===== src/rtl/mem_port_arbiter.sv =====
// mem_port_arbiter: arbitrates instruction-fetch and load/store requests onto
// the shared data memory port of the multicycle core. One access is in
// flight at a time; each access takes IDLE -> ACCESS -> RESP (3 cycles).
//
// Handshake: a requester raises *_req and holds it (with stable fields)
// until it sees its one-cycle *_ack; it must drop *_req in the cycle after
// the ack, otherwise the still-high req is taken as a new request when the
// arbiter is back in IDLE. Requests are only sampled in IDLE, and the
// request fields are latched at grant, so later changes are ignored.
module mem_port_arbiter #(
    parameter bit FIXED_PRIO = 1'b0
) (
    input  logic        clk,
    input  logic        rst_n,
    input  logic        i_req,
    input  logic [31:0] i_addr,
    output logic        i_ack,
    output logic [31:0] i_rdata,
    output logic        i_err,
    input  logic        d_req,
    input  logic        d_we,
    input  logic [31:0] d_addr,
    input  logic [1:0]  d_mask,
    input  logic        d_signed,
    input  logic [31:0] d_wdata,
    output logic        d_ack,
    output logic [31:0] d_rdata,
    output logic        d_err,
    output logic        mem_we,
    output logic [31:0] mem_addr,
    output logic [1:0]  mem_mask,
    output logic        mem_signed,
    output logic [31:0] mem_wdata,
    input  logic [31:0] mem_rdata,
    output logic [1:0]  dbg_state
);

    typedef enum logic [1:0] {
        IDLE   = 2'd0,
        ACCESS = 2'd1,
        RESP   = 2'd2
    } state_t;

    // Owner / last_grant encoding: 0 = instruction fetch, 1 = data port.
    localparam logic OWN_IFETCH = 1'b0;
    localparam logic OWN_DATA   = 1'b1;

    state_t      state, state_nxt;
    logic        last_grant;
    logic        owner;
    logic [31:0] lat_addr;
    logic [1:0]  lat_mask;
    logic        lat_signed;
    logic        lat_we;
    logic [31:0] lat_wdata;
    logic        lat_err;
    logic [31:0] i_rdata_q;
    logic [31:0] d_rdata_q;

    logic        grant_valid;
    logic        grant_data;
    logic [31:0] req_addr;
    logic [1:0]  req_mask;
    logic        req_signed;
    logic        req_we;
    logic [31:0] req_wdata;
    logic        req_err;

    // Pick the winner and build the request that would be latched on grant.
    always_comb begin
        grant_valid = i_req | d_req;
        grant_data  = d_req;
        if (i_req && d_req) begin
            grant_data = FIXED_PRIO ? OWN_DATA : ~last_grant;
        end
        req_addr   = grant_data ? d_addr : i_addr;
        req_mask   = grant_data ? d_mask : 2'b10;
        req_signed = grant_data & d_signed;
        req_we     = grant_data & d_we;
        req_wdata  = grant_data ? d_wdata : 32'h0;
        req_err    = (req_mask[1] & (|req_addr[1:0])) |
                     ((req_mask == 2'b01) & req_addr[0]);
    end

    // Next-state: one pass through ACCESS and RESP per granted request.
    always_comb begin
        state_nxt = state;
        case (state)
            IDLE:    if (grant_valid) state_nxt = ACCESS;
            ACCESS:  state_nxt = RESP;
            RESP:    state_nxt = IDLE;
            default: state_nxt = IDLE;
        endcase
    end

    // State register.
    always_ff @(posedge clk or negedge rst_n) begin
        if (!rst_n) state <= IDLE;
        else        state <= state_nxt;
    end

    // Latch the granted request and remember who won for round-robin.
    always_ff @(posedge clk or negedge rst_n) begin
        if (!rst_n) begin
            last_grant <= OWN_IFETCH;
            owner      <= OWN_IFETCH;
            lat_addr   <= 32'h0;
            lat_mask   <= 2'b00;
            lat_signed <= 1'b0;
            lat_we     <= 1'b0;
            lat_wdata  <= 32'h0;
            lat_err    <= 1'b0;
        end else if (state == IDLE && grant_valid) begin
            last_grant <= grant_data;
            owner      <= grant_data;
            lat_addr   <= req_addr;
            lat_mask   <= req_mask;
            lat_signed <= req_signed;
            lat_we     <= req_we;
            lat_wdata  <= req_wdata;
            lat_err    <= req_err;
        end
    end

    // Capture read data for the owner; stores and faulted accesses return 0.
    always_ff @(posedge clk or negedge rst_n) begin
        if (!rst_n) begin
            i_rdata_q <= 32'h0;
            d_rdata_q <= 32'h0;
        end else if (state == ACCESS) begin
            if (owner == OWN_DATA) d_rdata_q <= (lat_err | lat_we) ? 32'h0 : mem_rdata;
            else                   i_rdata_q <= (lat_err | lat_we) ? 32'h0 : mem_rdata;
        end
    end

    // Memory port and acks decode straight from registered state, so the
    // write strobe cannot glitch and vanishes the moment reset hits.
    always_comb begin
        mem_we     = (state == ACCESS) & lat_we & ~lat_err;
        mem_addr   = lat_addr;
        mem_mask   = lat_mask;
        mem_signed = lat_signed;
        mem_wdata  = lat_wdata;
        i_ack      = (state == RESP) & (owner == OWN_IFETCH);
        d_ack      = (state == RESP) & (owner == OWN_DATA);
        i_err      = i_ack & lat_err;
        d_err      = d_ack & lat_err;
        i_rdata    = i_rdata_q;
        d_rdata    = d_rdata_q;
        dbg_state  = state;
    end

endmodule


===== config.mk =====
export PLATFORM = asap7
export DESIGN_NAME = mem_port_arbiter
export DESIGN_NICKNAME = d
export VERILOG_FILES = /design/src/rtl/mem_port_arbiter.sv
export SDC_FILE = /design/constraint.sdc
export NUM_CORES = 1
export LEC_CHECK = 0
export BUFFER_PORTS_ARGS = -buffer_cell BUFx2_ASAP7_75t_R
export CAP_MARGIN = 20
export CELL_PAD_IN_SITES_DETAIL_PLACEMENT = 1
export CELL_PAD_IN_SITES_GLOBAL_PLACEMENT = 1
export CORE_MARGIN = 1
export CORE_UTILIZATION = 35
export CORNER = BC
export DETAILED_ROUTE_END_ITERATION = 8
export GPL_TIMING_DRIVEN = 0
export HOLD_SLACK_MARGIN = 6.0
export PLACE_DENSITY = 0.86
export SKIP_CTS_REPAIR_TIMING = 1
export SLEW_MARGIN = 20
export SYNTH_ARGS = -nofsm -noshare
export SYNTH_HDL_FRONTEND = slang
export SYNTH_SLANG_ARGS = --single-unit

===== constraint.sdc =====
# times in ps, capacitances in fF
create_clock -name clk -period 180 [get_ports clk]
set_clock_uncertainty 15 [all_clocks]
set_input_delay 27 -clock clk [delete_from_list [all_inputs] [get_ports clk]]
set_output_delay 27 -clock clk [all_outputs]
set_load 1 [all_outputs]

==> out/metrics.csv, run 1 <==
stage,metric,value,unit
die,floorplan.initialDensity,0.355,
worst_setup_path,critical_path_class,flip-flop to output pin,
logic_synthesis,synth_area_leaders,"DFFASRHQNx1 (55%), INVx1 (7.8%), AO21x1 (6.4%)",
power,p_sw,2.91,mW
worst_setup_path,worst-endpoint-required,138,ps
die,fp.dieArea,339,µm²
die,die_y,18.4,µm
worst_setup_path,max_stage_delay,56,ps
logic_synthesis,synth_largest_type_area_fraction,0.547,
global_routing,grtUsageTotal,0.0909,
worst_setup_path,critical_path.top_delay_family,flip-flops,
sta,tightestPinTransition,160,ps
worst_hold_path,hp-start,i_addr[31],
run_status,outcome,finished with violations,
clock_network,clkTransAtPathRegs,18,ps
final_layout,num_antenna_cells,0,
worst_setup_path,worst_path_max_delay_cell,DFFASRHQNx1,
final_layout,share_of_post_route_cells_with_drive_strength_above_1,0.564,
placement,routabilityCongestion,0.562,
routing,drt-initial-drc-count,149,
logic_synthesis,ys_warn_count,1,
routing,drt_wl_total,4080,µm
die,placementRows,60,
clock_network,ctsHtreeMaxLevel,4,
sta,min_period,231,ps
routing,drc_viols,0,
sta,maxSlewHeadroom,0.501,
final_layout,area_growth,76.1,%
routing,post_drt_wl_per_cell,2.59,µm
logic_synthesis,postSynthAreaPerCell,0.143,µm²
logic_synthesis,synth_most_common_cell,INVx1,
logic_synthesis,post_synth_num_cell_types,21,
run_status,failing_checks,"hold timing, setup timing",
die,core,265,µm²
global_routing,grt_remaining_overflow,0,
logic_synthesis,post_synth_instance_area,94.2,µm²
clock_network,cts_root_buf,BUFx4,
logic_synthesis,post_synth_inst_count,658,
global_routing,grt_start_max_net_pins,53,
worst_setup_path,worstPathMaxFanout,6,
global_routing,grt_pass1_wl,3910,µm
sta,worst_slack,-51.0,ps
sta,grt_setup_unrepaired,yes,
routing,dr_total_vias,9982,
routing,detail_route.first_pass.iterations,3,
sta,slew_viol_final,0,
worst_setup_path,startpoint_type,flip-flop,
logic_synthesis,synth_seq_cells,136,
worst_setup_path,crit_path_start,dbg_state[1]$_DFFE_PN0P_,
placement,port_buffers,273,
die,die_width,18.4,µm
worst_setup_path,timing.critical_path.cells,"INVx2, AND3x2, NAND2x1, INVx1, BUFx2",
worst_setup_path,end_kind,output pin,
sta,fin_worst_hold_slack,-26.2,ps
final_layout,stdcell_count,1576,
worst_setup_path,reg2reg_from,dbg_state[0]$_DFFE_PN0P_,
clock_network,worst_skew_pair.late_latency,65,ps
power,comb_power_share,0.565,
power,power.share.clock,0.151,
global_routing,grt_pass1_vias,7269,
power,cellPowerDensity,46700,nW/µm²
die,top_level_ports,274,
power,leakage,89.4,nW
power,vdd.ir_drop.worst,20.5,mV
clock_network,clock_tree.buffer_depth,2,
routing,drt-vias-per-instance,6.33,
placement,postPlaceCellArea,124,µm²
worst_setup_path,worst_ep_arrival_time,189,ps
sta,hold_viol,68,
worst_setup_path,rrSetupSlack,-44,ps
logic_synthesis,synth_sequential_area_ratio,0.547,
power,power.share.sequential,0.284,
logic_synthesis,yosys-top-cells-count,"INVx1 (168), DFFASRHQNx1 (136), AO21x1 (69), NOR2x1 (64), AND3x1 (39)",
final_layout,final_nets,1579,
run,max_cap_violations,0,
logic_synthesis,yosysTopAreaCell,DFFASRHQNx1,
final_layout,stdcell_area,166,µm²
clock_network,cts_tree,built,
routing,drtAntennaViolNets,0,
worst_setup_path,crit_buf_inv,3,
power,cell_internal_pwr,4.83,mW
sta,clock.fmax,4.33,GHz
clock_network,cts-buffers-inserted,17,
logic_synthesis,ys_async_sr_fraction,1.00,
placement,numPlacedInstances,1188,
sta,setup_viols_final,182,
logic_synthesis,synth_top_flop_cell,DFFASRHQNx1,
clock_network,cts_sinks,136,
final_layout,postLayoutCoreUtil,0.626,
placement,place_hpwl,2040,µm
worst_hold_path,holdCritPathClass,input port to flip-flop,
power,power_switching_share,0.375,
sta,period_share,1.28,
[flip-flops by register name (all words and copies together), names as in the netlist]
| signal | flops |
|---|---|
| d_rdata | 32 |
| i_rdata | 32 |
| mem_addr | 32 |
| mem_wdata | 32 |
| dbg_state | 2 |
| mem_mask | 2 |
| lat_err | 1 |
| lat_we | 1 |
| mem_signed | 1 |
| owner | 1 |
[metal layers]
metal	part of all wire	vias up	global-route usage	wire length [µm]
M1	-	3493	-	-
M2	0.30	5486	0.199	1240
M3	0.54	858	0.163	2180
M4	0.13	145	0.0647	514
M5	0.034	0	0.0273	139
M6	0	0	0	0
M7	0	-	0	0
[worst min-delay path, cell delays in order]
cell,delay (ps)
BUFx2,11
NAND2x1,7
OA211x2,17
AOI21x1,6
[power by group through the flow]
stage	Sequential, mW	Clock (mW)	Combinational, mW
finish	2.20	1.17	4.37
detailed placement	2.19	0	2.88
global route	2.22	1.21	4.53
CTS	2.17	1.16	2.88
global placement	2.19	0	2.84
floorplan	2.14	0	1.94
[placed cells by master (no fill, tap or decap)]
cell / synthesis / final
AO22x1: 6 / 4
INVx5: 0 / 6
BUFx12f: 0 / 20
INVx2: 0 / 4
BUFx16f: 0 / 2
BUFx4f: 0 / 1
BUFx2: 19 / 503
INVx6: 0 / 1
BUFx8: 0 / 1
INVx3: 1 / 2
INVx4: 0 / 3
NOR2x2: 0 / 43
BUFx4: 0 / 2
AO32x1: 2 / 2
BUFx3: 9 / 101
AND3x1: 39 / 36
BUFx10: 0 / 16
NOR2x1: 64 / 21
NAND2x1: 32 / 32
TIEHIx1: 1 / 136
AND2x2: 3 / 3
AND3x2: 0 / 1
AND3x4: 0 / 2
INVx1: 168 / 165
CKINVDCx5p33: 0 / 3
OR3x1: 1 / 1
OA21x2: 4 / 4
OAI21x1: 2 / 3
OA211x2: 30 / 30
AOI21x1: 30 / 30
BUFx6f: 12 / 40
AO21x1: 69 / 69
AND2x4: 1 / 2
DFFASRHQNx1: 136 / 136
AO22x2: 29 / 31
[final timing paths]
path                                                 end  cells past startpoint
worst max-delay path                               d_err                      5
worst min-delay path            mem_addr[31]$_DFFE_PN0P_                      4
worst max register to register  mem_addr[15]$_DFFE_PN0P_                      8
worst min register to register  mem_addr[26]$_DFFE_PN0P_                      1
max in group asynchronous       mem_addr[19]$_DFFE_PN0P_                      6
min in group asynchronous        d_rdata[12]$_DFFE_PN0P_                      6
[through the flow]
| stage | total power [mW] | setup WS [ps] | hold WS, ps | TNS, ps |
|---|---|---|---|---|
| after global routing | 7.96 | -56.7 | -29.3 | -4612 |
| after global placement | 5.03 | -34.6 | 24.3 | -5581 |
| after CTS | 6.21 | -66.0 | -44.6 | -2240 |
| after floorplan | 4.08 | -5.09 | -4.90 | -243 |
| final | 7.74 | -51.0 | -26.2 | -3643 |
| after detailed placement | 5.07 | -28.0 | 24.4 | -1786 |
[kinds of logic (layout without fill, tap and decap cells)]
| logic type | Yosys count | count (layout) | synth area share |
|---|---|---|---|
| buffers and inverters | 209 | 870 | 0.120 |
| AOI/OAI and AO/OA | 172 | 173 | 0.201 |
| and+or+nand+nor | 140 | 141 | 0.131 |
| DFF | 136 | 136 | 0.547 |
| other | 1 | 136 | 0.000464 |
[area by class of cell]
type,count,area [µm²]
well taps,120,3.50
clock inverters,14,1.98
clock buffers,18,3.54
tie cells,136,5.95
repair buffers,628,51.2
fillers,2118,99.2
flip-flops and latches,136,51.6
inverters,169,7.51
plain buffers,40,6.20
multi-input cells,314,34.3
repair inverters,1,0.0583
Power figures use the tool's default switching activity.
==> inputs of run 2 (changes only) <==
Settings changed: BUFFER_PORTS_ARGS -buffer_cell BUFx2_ASAP7_75t_R to -buffer_cell BUFx4_ASAP7_75t_R.
==> run 2 against run 1 <==
The run still ends with hold timing, setup timing unresolved. Core utilization up 4.6 points. Register-to-register slack got worse by 7 ps. Largest cell class unchanged. First-iteration DRC count decreased by 3.4%. Sequential cell count is the same. Final cell count is 2.9% higher. Sequential share of layout area decreased by 2.1 points. Global-route usage rose by 0.094 points.
==> out/metrics.csv, run 2 (synthesized netlist as in run 1, its figures left out) <==
stage,metric,value,unit,change
worst_setup_path,max_stage_delay,54,ps,was 56 ps
routing,drc_viols,0,,unchanged
power,p_total,8.31,mW,was 7.74 mW
sta,min_period,231,ps,about the same
global_routing,grt_start_max_net_pins,137,,was 53
power,vdd.ir_drop.worst,19.0,mV,was 20.5 mV
sta,fin_worst_hold_slack,-17.5,ps,was -26.2 ps
routing,drt-initial-drc-count,144,,was 149
power,leakage,102,nW,was 89.4 nW
sta,period_share,1.28,,about the same
clock_network,cts_sinks,136,,unchanged
sta,hold_viol,61,,was 68
final_layout,final_common_cell,BUFx2,,unchanged
final_layout,postLayoutCoreUtil,0.672,,was 0.626
die,core,265,µm²,unchanged
sta,tightestPinTransition,114,ps,was 160 ps
worst_hold_path,holdCritPathClass,input port to flip-flop,,unchanged
routing,dr_total_vias,10158,,was 9982
placement,postPlaceCellArea,132,µm²,was 124 µm²
worst_setup_path,worst_ep_arrival_time,263,ps,was 189 ps
clock_network,clock_tree.buffer_depth,2,,unchanged
final_layout,number_of_filler_instances_in_the_final_layout,2075,,was 2118
final_layout,seqCellArea,51.6,µm²,unchanged
die,fp.dieArea,339,µm²,unchanged
placement,port_buffers,273,,unchanged
final_layout,stdcell_count,1622,,was 1576
clock_network,cts_tree,built,,unchanged
sta,setup_viols_final,149,,was 182
global_routing,grt_remaining_overflow,0,,unchanged
worst_setup_path,worst_path_max_delay_cell,DFFASRHQNx1,,unchanged
clock_network,clkTransAtPathRegs,15,ps,was 18 ps
die,placementRows,60,,unchanged
die,die_y,18.4,µm,unchanged
final_layout,final_nets,1625,,was 1579
clock_network,cts_root_buf,BUFx4,,unchanged
worst_setup_path,timing.critical_path.cells,"BUFx3, AND2x2, OAI21x1, INVx3, BUFx6f, OA211x2, AOI21x1",,"was INVx2, AND3x2, NAND2x1, INVx1, BUFx2"
placement,place_ws,-26.4,ps,was -28.0 ps
placement,routabilityCongestion,0.552,,was 0.562
die,top_level_ports,274,,unchanged
placement,numPlacedInstances,1186,,was 1188
routing,drtAntennaViolNets,0,,unchanged
worst_setup_path,worstPathMaxFanout,7,,was 6
global_routing,grtUsageTotal,0.0918,,was 0.0909
die,die_width,18.4,µm,unchanged
clock_network,ctsHtreeMaxLevel,4,,unchanged
routing,drt-vias-per-instance,6.26,,was 6.33
placement,place_hpwl,2050,µm,was 2040 µm
worst_setup_path,startpoint_type,flip-flop,,unchanged
worst_setup_path,worst-endpoint-required,211,ps,was 138 ps
final_layout,multi_input_comb_area,35.2,µm²,was 34.3 µm²
routing,detail_route.first_pass.iterations,4,,was 3
worst_setup_path,end_kind,flip-flop,,was output pin
clock_network,cts-buffers-inserted,17,,unchanged
power,cellPowerDensity,46700,nW/µm²,about the same
run,max_cap_violations,0,,unchanged
run_status,outcome,finished with violations,,unchanged
routing,drt_wl_total,4230,µm,was 4080 µm
final_layout,stdcell_area,178,µm²,was 166 µm²
clock_network,worst_skew_pair.late_latency,62,ps,was 65 ps
final_layout,num_antenna_cells,0,,unchanged
final_layout,mostFrequentLayoutCells,"BUFx2 (282), BUFx4 (220), INVx1 (165)",,"was BUFx2 (503), INVx1 (165), DFFASRHQNx1 (136), TIEHIx1 (136), BUFx3 (101)"
final_layout,area_growth,89.1,%,was 76.1%
sta,slew_viol_final,0,,unchanged
run_status,failing_checks,"hold timing, setup timing",,unchanged
sta,maxSlewHeadroom,0.645,,was 0.501
sta,worst_slack,-51.2,ps,was -51.0 ps
die,floorplan.initialDensity,0.355,,unchanged
worst_setup_path,critical_path_class,flip-flop to flip-flop,,was flip-flop to output pin
sta,clock.fmax,4.33,GHz,about the same
global_routing,grt_pass1_wl,3960,µm,was 3910 µm
final_layout,share_of_post_route_cells_with_drive_strength_above_1,0.586,,was 0.564
global_routing,grt_pass1_vias,7388,,was 7269
routing,post_drt_wl_per_cell,2.61,µm,was 2.59 µm
sta,grt_setup_unrepaired,yes,,unchanged
sta,finalSetupTns,-4085,ps,was -3643 ps
-- run 2: changes by cell type in the layout (fill, tap and decap cells not counted), sizes merged --
| cell | previous run | this run |
|---|---|---|
| INV | 181 | 182 |
| BUF | 686 | 733 |
| CKINVDC | 3 | 2 |
| OAI21 | 3 | 2 |
-- run 2: final timing paths --
kind / slack, ps / cells after the start / from / end
max: -51 / 7 / dbg_state[1]$_DFFE_PN0P_ / mem_addr[28]$_DFFE_PN0P_
min: -18 / 4 / i_addr[8] / mem_addr[8]$_DFFE_PN0P_
max reg2reg: -51 / 7 / dbg_state[1]$_DFFE_PN0P_ / mem_addr[28]$_DFFE_PN0P_
min reg2reg: 26 / 1 / mem_addr[11]$_DFFE_PN0P_ / mem_addr[11]$_DFFE_PN0P_
max in group asynchronous: 44 / 6 / rst_n / mem_addr[19]$_DFFE_PN0P_
min in group asynchronous: 12 / 5 / rst_n / d_rdata[16]$_DFFE_PN0P_
-- run 2: layout make-up --
type,instances,share of cell area
clock buffers,18,0.0202
plain buffers,40,0.0347
tie cells,136,0.0334
multi-input cells,313,0.197
repair buffers,675,0.353
flip-flops and latches,136,0.290
clock inverters,14,0.00999
inverters,169,0.0419
well taps,120,0.0196
repair inverters,1,0.000327
-- run 2: worst max-delay path: cells and delay by family, from the launching register on --
family | cells | cell delay, ps
buf+inv | 3 | 64
simple gates | 1 | 17
compound gates | 3 | 59
flops | 1 | 54
-- run 2: power breakdown --
part / total, mW / internal (mW) / switching, mW
Clock: 1.17 / 0.616 / 0.553
Sequential: 2.15 / 1.81 / 0.336
Combinational: 4.99 / 2.88 / 2.12
-- run 2: routing by layer --
layer  part of all wire  wire (µm)  global-route usage  up-vias
M7                    0          0                   0        -
M6                    0          0                   0        0
M5                0.024        103              0.0280        0
M4                 0.12        521              0.0718      120
M3                 0.54       2290               0.165      850
M2                 0.31       1310               0.194     5605
M1                    -          -                   -     3583
==> inputs of run 3 (changes only) <==
Settings changed: BUFFER_PORTS_ARGS -buffer_cell BUFx4_ASAP7_75t_R to -buffer_cell BUFx2_ASAP7_75t_R, MAX_ROUTING_LAYER set to M5.
==> run 3 against run 2 <==
The run still ends with hold timing, setup timing unresolved. Sequential power is essentially flat. Register-to-register slack gained 12 ps. First-iteration DRC count increased by 19%. Global-route usage up 2.7 points. Cell area shrank 11%. Largest power group unchanged.
==> out/metrics.csv, run 3 (synthesized netlist as in run 1, its figures left out) <==
stage,metric,value,unit,change
placement,port_buffers,273,,unchanged
routing,drt-initial-drc-count,171,,was 144
worst_hold_path,holdCritPathClass,input port to flip-flop,,unchanged
final_layout,postLayoutCoreUtil,0.601,,was 0.672
final_layout,mostFrequentLayoutCells,"BUFx2 (531), INVx1 (166), DFFASRHQNx1 (136), TIEHIx1 (136), BUFx3 (75)",,"was BUFx2 (282), BUFx4 (220), INVx1 (165)"
routing,wl_m2,1220,µm,was 1310 µm
global_routing,grt_pass1_wl,3910,µm,was 3960 µm
sta,setup_viols_final,144,,was 149
die,fp.dieArea,339,µm²,unchanged
run_status,failing_checks,"hold timing, setup timing",,unchanged
worst_setup_path,worst_ep_arrival_time,192,ps,was 263 ps
die,die_y,18.4,µm,unchanged
routing,dr_total_vias,9575,,was 10158
routing,drc_viols,0,,unchanged
final_layout,area_growth,69.2,%,was 89.1%
sta,clock.fmax,4.27,GHz,was 4.33 GHz
clock_network,ctsHtreeMaxLevel,4,,unchanged
clock_network,cts_root_buf,BUFx4,,unchanged
sta,fin_worst_hold_slack,-24.0,ps,was -17.5 ps
sta,period_share,1.30,,was 1.28
routing,drt_wl_total,3880,µm,was 4230 µm
clock_network,worst_skew_pair.late_latency,63,ps,was 62 ps
clock_network,clock_tree.buffer_depth,2,,unchanged
die,core,265,µm²,unchanged
placement,place_hpwl,2040,µm,was 2050 µm
die,floorplan.initialDensity,0.355,,unchanged
placement,place_ws,-28.1,ps,was -26.4 ps
final_layout,final_common_cell,BUFx2,,unchanged
sta,slew_viol_final,0,,unchanged
die,placementRows,60,,unchanged
run_status,outcome,finished with violations,,unchanged
routing,amount_of_wire_on_m3_after_detailed_routing,2040,µm,was 2290 µm
sta,hold_viol,69,,was 61
power,cellPowerDensity,45900,nW/µm²,was 46700 nW/µm²
worst_setup_path,worstPathMaxFanout,6,,was 7
worst_hold_path,min_delay_worst_endpoint,mem_addr[3]$_DFFE_PN0P_,,was mem_addr[8]$_DFFE_PN0P_
clock_network,cts_sinks,136,,unchanged
final_layout,num_antenna_cells,0,,unchanged
worst_setup_path,end_kind,output pin,,was flip-flop
sta,grt_setup_unrepaired,yes,,unchanged
placement,routabilityCongestion,0.615,,was 0.552
routing,drtAntennaViolNets,0,,unchanged
sta,worst_slack,-54.3,ps,was -51.2 ps
die,top_level_ports,274,,unchanged
final_layout,final_nets,1563,,was 1625
worst_setup_path,critical_path_class,flip-flop to output pin,,was flip-flop to flip-flop
clock_network,cts_tree,built,,unchanged
global_routing,grtUsageTotal,0.119,,was 0.0918
worst_setup_path,rrSetupSlack,-39,ps,was -51 ps
sta,maxSlewHeadroom,0.506,,was 0.645
power,p_total,7.31,mW,was 8.31 mW
clock_network,clkTransAtPathRegs,18,ps,was 15 ps
power,leakage,82.6,nW,was 102 nW
worst_setup_path,reg2reg_depth,7,,unchanged
power,vdd.ir_drop.worst,16.4,mV,was 19.0 mV
routing,detail_route.first_pass.iterations,4,,unchanged
sta,tightestPinTransition,158,ps,was 114 ps
worst_setup_path,reg2reg_from,dbg_state[0]$_DFFE_PN0P_,,was dbg_state[1]$_DFFE_PN0P_
run,max_cap_violations,0,,unchanged
final_layout,share_of_post_route_cells_with_drive_strength_above_1,0.528,,was 0.586
routing,post_drt_wl_per_cell,2.48,µm,was 2.61 µm
clock_network,cts-buffers-inserted,17,,unchanged
global_routing,grt_start_max_net_pins,53,,was 137
die,die_width,18.4,µm,unchanged
worst_setup_path,startpoint_type,flip-flop,,unchanged
sta,min_period,234,ps,was 231 ps
worst_hold_path,number_of_cells_on_the_worst_hold_path,4,,unchanged
routing,wl_m4,501,µm,was 521 µm
worst_setup_path,worst-endpoint-required,138,ps,was 211 ps
global_routing,grt_pass1_vias,7261,,was 7388
routing,drt-vias-per-instance,6.14,,was 6.26
worst_hold_path,hp-start,d_addr[3],,was i_addr[8]
global_routing,grt_remaining_overflow,0,,unchanged
worst_setup_path,worst_r2r_endpoint,mem_addr[16]$_DFFE_PN0P_,,was mem_addr[28]$_DFFE_PN0P_
## run 3: changes by cell type in the layout (fill, tap and decap cells not counted), moves of 3 or more
cell | before | now
AND3x4 | 4 | 0
NOR2x2 | 56 | 0
BUFx3 | 107 | 75
BUFx6f | 32 | 29
BUFx4f | 53 | 1
BUFx2 | 282 | 531
INVx4 | 6 | 3
AND3x2 | 0 | 3
NOR2x1 | 8 | 64
BUFx4 | 220 | 2
BUFx12f | 20 | 13
## run 3: final cells by class
type | count | area (µm²)
Fill cell | 2057 | 106
Sequential cell | 136 | 51.6
Timing Repair Buffer | 612 | 47.5
Multi-Input combinational cell | 314 | 31.6
Inverter | 169 | 7.45
Buffer | 40 | 6.27
Tie cell | 136 | 5.95
Clock buffer | 18 | 3.54
Tap cell | 120 | 3.50
Clock inverter | 14 | 1.98
Timing Repair inverter | 1 | 0.0583
## run 3: layer usage
metal | track usage | share of wire | vias to the layer above
M4 | 0.0587 | 0.13 | 128
M5 | 0.0255 | 0.028 | 0
M1 | - | - | 3461
M6 | - | 0 | 0
M3 | 0.163 | 0.53 | 782
M7 | - | 0 | -
M2 | 0.206 | 0.32 | 5204
## run 3: critical path: stages, from the launching register on
cell and delay (ps):
DFFASRHQNx1 56, INVx2 14, AND3x1 27, AND2x2 18
BUFx3 13
## run 3: how the worst max path moves through the flow
stage | start | endpoint | slack [ps] | depth (start not counted)
after floorplan | dbg_state[1]$_DFFE_PN0P_ | mem_addr[10]$_DFFE_PN0P_ | -5 | 6
after global placement | rst_n | mem_addr[27]$_DFFE_PN0P_ | -35 | 1
after detailed placement | dbg_state[1]$_DFFE_PN0P_ | mem_wdata[28]$_DFFE_PN0P_ | -28 | 6
after CTS | lat_err$_DFFE_PN0P_ | d_err | -66 | 6
after global routing | dbg_state[1]$_DFFE_PN0P_ | i_err | -59 | 4
final | dbg_state[1]$_DFFE_PN0P_ | i_err | -54 | 4
## run 3: through the flow
stage          instance area (µm²)  hold slack [ps]  cells  setup TNS (ps)
2_1_floorplan                  100            -4.90    793            -243
3_3_place_gp                   124             24.3   1186           -5601
3_5_place_dp                   124             24.4   1188           -1794
4_1_cts                        130            -44.7   1220           -2250
5_1_grt                        159            -26.7   1560           -3585
6_report                       159            -24.0   1560           -3021
## run 3: report_power, final
part           leakage (nW)  switching (mW)  total (mW)  internal, mW
registers              15.1           0.340        2.15          1.81
clock network          4.42           0.553        1.16         0.605
logic                  63.0            1.82        4.00          2.18
total                  82.6            2.71        7.31          4.60
